**config.mk**
```make
export PLATFORM = asap7
export DESIGN_NAME = raisin64_io_bridge
export DESIGN_NICKNAME = d
export VERILOG_FILES = /design/src/rtl/raisin64_io_pkg.sv /design/src/rtl/io_addr_decode.sv /design/src/rtl/raisin64_io_bridge.sv
export SDC_FILE = /design/constraint.sdc
export NUM_CORES = 1
export LEC_CHECK = 0
export BUFFER_PORTS_ARGS = -buffer_cell BUFx2_ASAP7_75t_R
export CAP_MARGIN = 20
export CELL_PAD_IN_SITES_DETAIL_PLACEMENT = 0
export CELL_PAD_IN_SITES_GLOBAL_PLACEMENT = 2
export CORE_UTILIZATION = 21
export CORNER = TC
export CTS_CLUSTER_DIAMETER = 5
export DETAILED_ROUTE_END_ITERATION = 10
export PLACE_DENSITY = 0.91
export SYNTH_ARGS = -nofsm -noshare
export SYNTH_HDL_FRONTEND = slang
export SYNTH_SLANG_ARGS = --single-unit
```
**constraint.sdc**
```tcl
# times in ps, capacitances in fF
create_clock -name clk -period 383 [get_ports clk]
set_input_delay 0 -clock clk [delete_from_list [all_inputs] [get_ports clk]]
set_output_delay 0 -clock clk [all_outputs]
set_load 1 [all_outputs]
```
**src/rtl/raisin64_io_pkg.sv**
```systemverilog
// Shared constants for the raisin64 memory-mapped IO bridge: bus widths and the
// IO region map.
package raisin64_io_pkg;

  localparam int unsigned AddrW = 64;
  localparam int unsigned DataW = 64;
  localparam int unsigned LedW  = 16;
  localparam int unsigned SwW   = 16;

  localparam logic [AddrW-1:0] LED_ADDR = 64'h0000_0000_F000_0000;
  localparam logic [AddrW-1:0] SW_ADDR  = 64'h0000_0000_F000_0008;
  localparam logic [AddrW-1:0] VGA_BASE = 64'h0000_0000_F001_0000;
  localparam logic [AddrW-1:0] VGA_SIZE = 64'h0000_0000_0001_0000;

endpackage

```
**src/rtl/io_addr_decode.sv**
```systemverilog
// Combinational IO region decoder; hits are prioritised led > sw > vga so that at
// most one is ever asserted, even if the address map is misconfigured.
module io_addr_decode
  import raisin64_io_pkg::*;
#(
  parameter logic [AddrW-1:0] LedAddr = LED_ADDR,
  parameter logic [AddrW-1:0] SwAddr  = SW_ADDR,
  parameter logic [AddrW-1:0] VgaBase = VGA_BASE,
  parameter logic [AddrW-1:0] VgaSize = VGA_SIZE
) (
  input  logic [AddrW-1:0] addr_i,
  input  logic             valid_i,
  output logic             led_hit_o,
  output logic             sw_hit_o,
  output logic             vga_hit_o
);

  localparam logic [AddrW-1:0] VgaMask = ~(VgaSize - 64'd1);

  logic [AddrW-1:0] addr_eff;
  logic             led_raw;
  logic             sw_raw;
  logic             vga_raw;

  always_comb begin
    addr_eff = valid_i ? addr_i : '0;
    led_raw  = valid_i && (addr_eff[AddrW-1:3] == LedAddr[AddrW-1:3]);
    sw_raw   = valid_i && (addr_eff[AddrW-1:3] == SwAddr[AddrW-1:3]);
    vga_raw  = valid_i && ((addr_eff & VgaMask) == VgaBase);

    led_hit_o = led_raw;
    sw_hit_o  = sw_raw & ~led_raw;
    vga_hit_o = vga_raw & ~led_raw & ~sw_raw;
  end

endmodule

```
**src/rtl/raisin64_io_bridge.sv**
```systemverilog
// raisin64 external-bus IO bridge: LED register, synchronised switches and a
// zero-wait-state VGA passthrough window.
module raisin64_io_bridge
  import raisin64_io_pkg::*;
(
  input  logic             clk,
  input  logic             rst_n,
  input  logic [AddrW-1:0] mem_addr,
  input  logic             mem_addr_valid,
  input  logic [DataW-1:0] mem_dout,
  input  logic             mem_dout_write,
  output logic [DataW-1:0] mem_din,
  output logic             mem_din_ready,
  input  logic [SwW-1:0]   sw,
  output logic [LedW-1:0]  led,
  output logic             vga_sel,
  output logic [AddrW-1:0] vga_addr,
  output logic             vga_we,
  output logic [DataW-1:0] vga_wdata,
  input  logic [DataW-1:0] vga_rdata
);

  logic            led_hit;
  logic            sw_hit;
  logic            vga_hit;
  logic [LedW-1:0] led_q;
  logic [LedW-1:0] led_d;
  logic [SwW-1:0]  sw_s1_q;
  logic [SwW-1:0]  sw_s0_q;

  io_addr_decode #(
    .LedAddr (LED_ADDR),
    .SwAddr  (SW_ADDR),
    .VgaBase (VGA_BASE),
    .VgaSize (VGA_SIZE)
  ) u_decode (
    .addr_i    (mem_addr),
    .valid_i   (mem_addr_valid),
    .led_hit_o (led_hit),
    .sw_hit_o  (sw_hit),
    .vga_hit_o (vga_hit)
  );

  always_comb begin
    led_d = led_q;
    if (led_hit && mem_addr_valid && mem_dout_write) begin
      led_d = mem_dout[LedW-1:0];
    end
  end

  // Reset wins over a same-cycle LED write.
  always_ff @(posedge clk) begin
    if (!rst_n) begin
      led_q   <= '0;
      sw_s1_q <= '0;
      sw_s0_q <= '0;
    end else begin
      led_q   <= led_d;
      sw_s1_q <= sw;
      sw_s0_q <= sw_s1_q;
    end
  end

  always_comb begin
    mem_din = '0;
    if (led_hit) begin
      mem_din = {{(DataW-LedW){1'b0}}, led_q};
    end else if (sw_hit) begin
      mem_din = {{(DataW-SwW){1'b0}}, sw_s0_q};
    end else if (vga_hit) begin
      mem_din = vga_rdata;
    end
  end

  assign mem_din_ready = mem_addr_valid;
  assign led           = led_q;
  assign vga_sel       = vga_hit & mem_addr_valid;
  assign vga_we        = vga_sel & mem_dout_write;
  assign vga_addr      = mem_addr - VGA_BASE;
  assign vga_wdata     = mem_dout;

endmodule

```
==> results of run 1 <==
-- kinds of logic (layout without fill, tap and decap cells) --
| group | Yosys count | in the layout |
|---|---|---|
| AND/OR/NAND/NOR | 196 | 196 |
| buffers and inverters | 147 | 436 |
| AO/OA/AOI/OAI | 61 | 61 |
| flip-flops | 48 | 48 |
| XOR/XNOR | 35 | 35 |
-- registers in the layout, indices dropped and copies added, names as in the netlist --
register / flops
sw_s0_q: 16
sw_s1_q: 16
led: 16
-- layout make-up --
| class | instances | area, um2 |
|---|---|---|
| sequential | 48 | 14.0 |
| tap | 118 | 3.44 |
| inverter | 39 | 1.71 |
| clock buffer | 6 | 0.627 |
| multi-input combinational | 292 | 31.5 |
| clock inverter | 1 | 0.102 |
| fill | 1238 | 178 |
| timing repair buffer | 390 | 28.6 |
-- routing by layer --
layer	global-route usage (%)	vias up
M3	11.9	428
M6	0.534	4
M1	-	2143
M5	4.01	30
M4	3.19	239
M2	14.3	2626
M7	0	-
-- where the power goes --
part / total, W / internal [W] / switching [W]
combinational: 0.0000971 / 0.0000576 / 0.0000395
sequential: 0.000152 / 0.000151 / 0.00000160
clock: 0.0000791 / 0.0000303 / 0.0000488
-- path summary, 6_finish.rpt --
kind	slack, ps	startpoint	cells after the start	end
worst max-delay path	49	mem_addr[37]	7	vga_addr[59]
worst max register to register	268	led[6]	2	led[6]
worst min register to register	58	sw_s1_q[4]	2	sw_s0_q[4]
worst min-delay path	0.02	mem_dout[20]	0	vga_wdata[20]
-- cells in the mapped netlist, types with 13 or more instances --
master,n
AO32x1,16
OR4x1,16
OR5x1,25
BUFx2,97
INVx1,39
OR3x1,23
OAI21x1,27
NAND2x1,13
AND2x2,81
XNOR2x2,29
OR2x2,23
DFFHQNx1,48
OA211x2,16
-- repair_timing --
| action | in CTS | in global routing |
|---|---|---|
| hold endpoints to repair | 31 | 0 |
| hold buffers | 63 | 0 |
| resized for setup | 0 | 0 |
-- per-stage QoR --
step	total power, W	util (%)	hold WS (ps)	worst slack [ps]
3_3_place_gp	0.000245	28.9	0.0207	51.8
6_report	0.000328	31.0	0.0204	49.3
5_1_grt	0.000340	31.0	0.0225	40.4
2_1_floorplan	0.000205	-	6.05	118
3_5_place_dp	0.000245	28.9	0.0207	51.4
4_1_cts	0.000332	31.0	0.0207	50.4
==> metrics.cfg, run 1 <==
[status]
status=finished clean

[sta]
setup_tns_ps=0
setup_viol=0
fmax_mhz=3000
slew_headroom_pct=53.2
finalCritPeriodShare_pct=87.1
rsz0062_at_grt=no
layout_min_cycle_time_ps=334
worst_pin_slew_ps=150
finalHoldViolCount=0
skew_ps=2.81
finalMaxSlewViolations=0

[synthesis]
ys.warnings.count=1
avgSynthCellArea_um2=0.114
synth_cells=487
synth_top_area_share_pct=25.2
ys.flop_type=DFFHQNx1
synth_comb_area_leader=simple AND/OR/NAND/NOR gates
synth.cell_area_um2=55.5
async_flop_share_pct=0
synthAdderAreaFrac_pct=0
ys_types=25
synth_seq_area_share_pct=25.2
ys_seq_elements=48
yosys.area.top_type=DFFHQNx1
synth_compound_area_share_pct=13.0
synth.area.top_cells=DFFHQNx1 25%, AND2x2 13%, BUFx2 13%
synthXorXnorAreaFrac_pct=10.2
synth-simple-area-share_pct=33.6
syn-num-nets=699

[floorplanning]
core_region_area_um2=258
dieArea_um2=333
die_y_um=18.3
fp-row-count=59
initial_core_util_pct=21.5
pin_count=423
die_w_um=18.3

[clocking]
cts_tree=done
root_buffer=BUFx4
clk_latency_ps=57
clk_path_buf_depth=2
cts_setup_buffers=0
htreeDepth=2
cts.sinks=48
cts_made_buffers=5

[cells_and_area]
syn_to_final_growth_pct=44.2
drive_above_1_share_pct=70.7
layout_common_cells=383 x BUFx2, 81 x AND2x2, 48 x DFFHQNx1
layout.cells.non_filler=894
nets=988
diodes=0
layout_commonest_cell=BUFx2
final_area_um2=80.0

[job]
max_cap_viol_count=0

[detailed_routing]
drc=0
wire_per_inst_um=2.18
m2Wirelength_um=713
dr_wl_m3_um=805
drtPass1Iterations=3
wl_m4_um=228
drt_iter0_drc=94
vias_per_cell=6.12
final_antenna_net_count=0
finalWirelength_mm=1.95
num_vias=5470

[setup_path]
worstPathCellList=BUFx2 > OR5x1 > OR5x1 > OR4x1 > OR5x1 > XNOR2x2 > BUFx2
crit_required_ps=383
worst-path-buf-inv=2
crit_slowest_cell=OR4x1
cp-start-kind=input port
cp.arrival_ps=334
critPathTopFamily=simple AND/OR/NAND/NOR gates
crit_path_end_kind=output port
path_class=input port to output port
cpMostUsedCell=OR5x1
path_max_fanout=18
slowest_delay_ps=89

[global_route]
grt_max_degree=54
grt_usage_pct=6.78
grt_overflow=0
grt_pass1_vias=5298
grt_pass1_wl_mm=2.88

[place]
dp_hpwl_mm=1.63
place_congestion=0.574
dpl_cell_area_um2=74.6
place_inst=824
portBuffers=320

[power_and_ir_drop]
ir_drop_uv=2280
powerDensity_nw_per_um2=4110
p_leak_nw=77.0

[worst_hold_path]
min_path_type=input port to output port

(Power assumes the default switching activity.)
==> run 2: changes to the inputs <==
PLACE_DENSITY = 0.95   (was 0.91)
==> metrics.cfg, run 2 (synthesis results as in run 1) <==
[status]
status=finished clean

[sta]
fin_ws_ps=49.1  ; -0.240 ps
slew_headroom_pct=53.1  ; about the same
fmax_mhz=2990  ; about the same
finalHoldViolCount=0  ; unchanged
setup_tns_ps=0  ; unchanged
skew_ps=2.72  ; -0.0907 ps
setup_viol=0  ; unchanged
hold-worst-slack_ps=0.0205  ; +0.0000782 ps
finalCritPeriodShare_pct=87.2  ; about the same
finalMaxSlewViolations=0  ; unchanged
worst_pin_slew_ps=150  ; +0.0818 ps
rsz0062_at_grt=no
layout_min_cycle_time_ps=334  ; +0.240 ps

[setup_path]
r2r-end=led[13]
path_class=input port to output port
crit_path_end_kind=output port
timing.reg2reg.setup_slack_ps=267  ; about the same
crit_slowest_cell=OR4x1
crit_required_ps=383  ; about the same
critPathTopFamily=simple AND/OR/NAND/NOR gates
worstRegToRegCells=2  ; unchanged
cp-start-kind=input port
cpMostUsedCell=OR5x1
worstPathCellList=BUFx2 > OR5x1 > OR5x1 > OR4x1 > OR5x1 > XNOR2x2 > BUFx2
worst-path-buf-inv=2  ; unchanged
slowest_delay_ps=89  ; about the same
r2r-start=led[13]
cp.arrival_ps=334  ; about the same
path_max_fanout=18  ; unchanged

[place]
pre_cts_ws_ps=50.7  ; -0.660 ps
place_inst=825  ; +0.12%
dp_hpwl_mm=1.66  ; +1.4%
portBuffers=320  ; unchanged
place_congestion=0.562  ; -2.2%

[global_route]
grt_max_degree=57  ; +5.6%
grt_pass1_vias=5254  ; -0.83%
grt_overflow=0  ; unchanged
grt_usage_pct=6.82  ; +0.036 points
grt_pass1_wl_mm=2.92  ; +1.4%

[detailed_routing]
wire_per_inst_um=2.21  ; +1.1%
vias_per_cell=6.20  ; +1.3%
num_vias=5561  ; +1.7%
drc=0  ; unchanged
drtPass1Iterations=4  ; +1
final_antenna_net_count=0  ; unchanged
drt_iter0_drc=109  ; +16%
finalWirelength_mm=1.98  ; +1.5%

[cells_and_area]
nets=990  ; +0.20%
syn_to_final_growth_pct=44.9
fillers=1243  ; +0.40%
layout_common_cells=384 x BUFx2, 81 x AND2x2, 48 x DFFHQNx1
drive_above_1_share_pct=70.9  ; +0.11 points
diodes=0  ; unchanged
layout.cells.non_filler=897  ; +0.34%
layout_commonest_cell=BUFx2
final_util_pct=31.1  ; +0.16 points

[clocking]
cts_made_buffers=5  ; unchanged
cts_setup_buffers=0  ; unchanged
clk_path_buf_depth=2  ; unchanged
htreeDepth=2  ; unchanged
cts_resized=0  ; unchanged
clk_latency_ps=58  ; about the same
hold_buffers=64  ; +1.6%
cts.sinks=48  ; unchanged
root_buffer=BUFx4
cts_tree=done

[worst_hold_path]
min_path_type=input port to output port
min_to=vga_wdata[56]
min_from=mem_dout[56]
whs_path_depth=0  ; unchanged

[power_and_ir_drop]
clkPwrFrac_pct=24.4  ; +0.3 points
p_leak_nw=77.3  ; +0.39%
ir_drop_uv=1850  ; -19%
intPower_w=0.000236  ; -0.93%
switching_power_w=0.0000940  ; +4.6%
powerDensity_nw_per_um2=4110  ; about the same
seqPwrFrac_pct=46.1  ; -0.2 points
swShare_pct=28.4  ; +1.1 points
combPwrFrac_pct=29.5  ; about the same

[floorplanning]
die_w_um=18.3  ; unchanged
dieArea_um2=333  ; unchanged
initial_core_util_pct=21.5  ; unchanged
fp-row-count=59  ; unchanged
core_region_area_um2=258  ; unchanged
die_y_um=18.3  ; unchanged
pin_count=423  ; unchanged

[job]
max_cap_viol_count=0  ; unchanged

run 2: per-stage QoR:
step,total power [W],area [um2]
final,0.000330,80.4
after global routing,0.000341,80.4
after CTS,0.000333,80.4
after detailed placement,0.000245,74.7
after global placement,0.000245,74.7
after floorplan,0.000205,55.5
run 2: worst reg2reg max path, stage delays in order (launching register included):
cell      delay [ps]
DFFHQNx1          62
INVx1             18
OA211x2           28
run 2: power by group through the flow:
stage          combinational, W   clock, W  sequential (W)
2_1_floorplan         0.0000465          0        0.000158
6_report              0.0000975  0.0000807        0.000152
3_3_place_gp          0.0000867          0        0.000158
4_1_cts               0.0000982  0.0000827        0.000152
5_1_grt                0.000102  0.0000867        0.000152
3_5_place_dp          0.0000870          0        0.000158
run 2: layout make-up:
type,count,area (um2),area share [%]
Timing Repair Buffer,392,28.8,35.8
Inverter,39,1.71,2.12
Clock inverter,3,0.467,0.580
Clock buffer,5,0.510,0.635
Multi-Input combinational cell,292,31.5,39.2
Sequential cell,48,14.0,17.4
Tap cell,118,3.44,4.28
run 2: how the worst max path moves through the flow:
stage / from / endpoint / slack [ps] / cells past startpoint
2_1_floorplan: mem_addr[47] / led[10] / 118 / 7
3_3_place_gp: mem_addr[37] / vga_addr[59] / 53 / 7
3_5_place_dp: mem_addr[37] / vga_addr[59] / 51 / 7
4_1_cts: mem_addr[37] / vga_addr[59] / 50 / 7
5_1_grt: mem_addr[37] / vga_addr[59] / 39 / 7
6_report: mem_addr[37] / vga_addr[59] / 49 / 7
run 2: routing by layer:
metal  vias to the layer above  wire, um  global-route usage, %
M7                           -         0                      0
M6                           2        19                  0.737
M5                          34       174                   3.59
M4                         227       250                   3.63
M3                         456       845                   12.5
M2                        2694       691                   13.6
M1                        2148         -                      -
==> run 3: changes to the inputs <==
CTS_BUF_LIST = BUFx8_ASAP7_75t_R   (was not set)
==> metrics.cfg, run 3 (synthesis results as in run 1) <==
[status]
status=finished clean

[setup_path]
path_max_fanout=18  ; unchanged
crit_path_end_kind=output port
crit_required_ps=383  ; about the same
worstRegToRegCells=2  ; unchanged
cp-start-kind=input port
timing.reg2reg.setup_slack_ps=268  ; about the same
path_class=input port to output port
r2r-start=led[13]
cp.arrival_ps=335  ; about the same
r2r-end=led[13]

[cells_and_area]
layout_commonest_cell=BUFx2
drive_above_1_share_pct=69.6  ; -1.2 points
final_area_um2=78.4  ; -2.4%
layout_common_cells=352 x BUFx2, 81 x AND2x2, 48 x DFFHQNx1
final_util_pct=30.4  ; -0.76 points
diodes=0  ; unchanged
syn_to_final_growth_pct=41.3
nets=958  ; -3.2%

[floorplanning]
pin_count=423  ; unchanged
dieArea_um2=333  ; unchanged
fp-row-count=59  ; unchanged
die_w_um=18.3  ; unchanged
core_region_area_um2=258  ; unchanged
initial_core_util_pct=21.5  ; unchanged
die_y_um=18.3  ; unchanged

[detailed_routing]
wire_per_inst_um=2.28  ; +3.0%
num_vias=5369  ; -3.5%
vias_per_cell=6.21  ; +0.12%
drtPass1Iterations=4  ; unchanged
finalWirelength_mm=1.97  ; -0.71%
drc=0  ; unchanged
final_antenna_net_count=0  ; unchanged
drt_iter0_drc=93  ; -15%

[power_and_ir_drop]
ir_drop_uv=2190  ; +19%
seqPwrFrac_pct=43.9  ; -2.2 points
intPower_w=0.000254  ; +7.4%
p_leak_nw=75.5  ; -2.4%
total_power_w=0.000348  ; +5.4%
swShare_pct=27.1  ; -1.3 points
switching_power_w=0.0000944  ; +0.49%
powerDensity_nw_per_um2=4440  ; +8.1%
clkPwrFrac_pct=29.6  ; +5.2 points
combPwrFrac_pct=26.4  ; -3.1 points

[clocking]
cts_setup_buffers=0  ; unchanged
cts.sinks=48  ; unchanged
htreeDepth=2  ; unchanged
clk_path_buf_depth=2  ; unchanged
cts_tree=done
root_buffer=BUFx8
clk_latency_ps=49  ; -9 ps
cts_made_buffers=5  ; unchanged

[sta]
finalCritPeriodShare_pct=87.5  ; +0.32 points
rsz0062_at_grt=no
slew_headroom_pct=53.9  ; +0.80 points
setup_viol=0  ; unchanged
skew_ps=1.85  ; -0.872 ps
setup_tns_ps=0  ; unchanged
fin_ws_ps=47.9  ; -1.23 ps
worst_pin_slew_ps=147  ; -2.57 ps
finalMaxSlewViolations=0  ; unchanged
finalHoldViolCount=0  ; unchanged
layout_min_cycle_time_ps=335  ; +1.23 ps
fmax_mhz=2980  ; -0.37%

[global_route]
grt_usage_pct=6.77  ; -0.051 points
grt_pass1_wl_mm=2.88  ; -1.3%
grt_overflow=0  ; unchanged
grt_max_degree=57  ; unchanged
grt_pass1_vias=5173  ; -1.5%

[place]
pre_cts_ws_ps=50.7  ; unchanged
dpl_cell_area_um2=74.7  ; unchanged
portBuffers=320  ; unchanged
place_congestion=0.562  ; unchanged
dp_hpwl_mm=1.66  ; unchanged

[job]
max_cap_viol_count=0  ; unchanged

[worst_hold_path]
min_to=vga_wdata[56]
min_path_type=input port to output port
min_from=mem_dout[56]
whs_path_depth=0  ; unchanged

==> run 3: final cells by class <==
type / count / area (um2)
Inverter: 39 / 1.71
Fill cell: 1239 / 180
Clock inverter: 3 / 0.467
Multi-Input combinational cell: 292 / 31.5
Tap cell: 118 / 3.44
Timing Repair Buffer: 360 / 26.4
Clock buffer: 5 / 0.875
Sequential cell: 48 / 14.0
==> run 3: timing repair <==
action                    CTS  global route
resized for setup           0             0
hold endpoints to repair   16             0
hold buffers               32             0
==> run 3: power by group through the flow <==
stage	sequential [W]	combinational [W]	clock (W)
2_1_floorplan	0.000158	0.0000465	0
3_3_place_gp	0.000158	0.0000867	0
3_5_place_dp	0.000158	0.0000870	0
4_1_cts	0.000153	0.0000929	0.000105
5_1_grt	0.000153	0.0000965	0.000109
6_report	0.000153	0.0000920	0.000103
==> run 3: worst max path at each step <==
stage,from,endpoint,cells after the start
global route,mem_addr[37],vga_addr[59],7
finish,mem_addr[37],vga_addr[59],7
global placement,mem_addr[37],vga_addr[59],7
detailed placement,mem_addr[37],vga_addr[59],7
CTS,mem_addr[37],vga_addr[59],7
floorplan,mem_addr[47],led[10],7
==> run 3: critical path: stages <==
cell and delay, ps:
BUFx2 22, OR5x1 48, OR5x1 60, OR4x1 89
OR5x1 63, XNOR2x2 31, BUFx2 18
==> run 3: routing by layer <==
metal	global-route usage, %	routed length (um)	up-vias
M1	-	-	2084
M2	13.4	692	2589
M3	12.2	832	431
M4	3.78	247	227
M5	3.66	175	36
M6	0.737	20	2
M7	0	0	-
==> run 3: stage by stage <==
stage / hold WS, ps / cells
after CTS: 0.0207 / 865
after detailed placement: 0.0207 / 825
after global placement: 0.0207 / 825
final: 0.0205 / 865
after global routing: 0.0217 / 865
after floorplan: 6.05 / 487
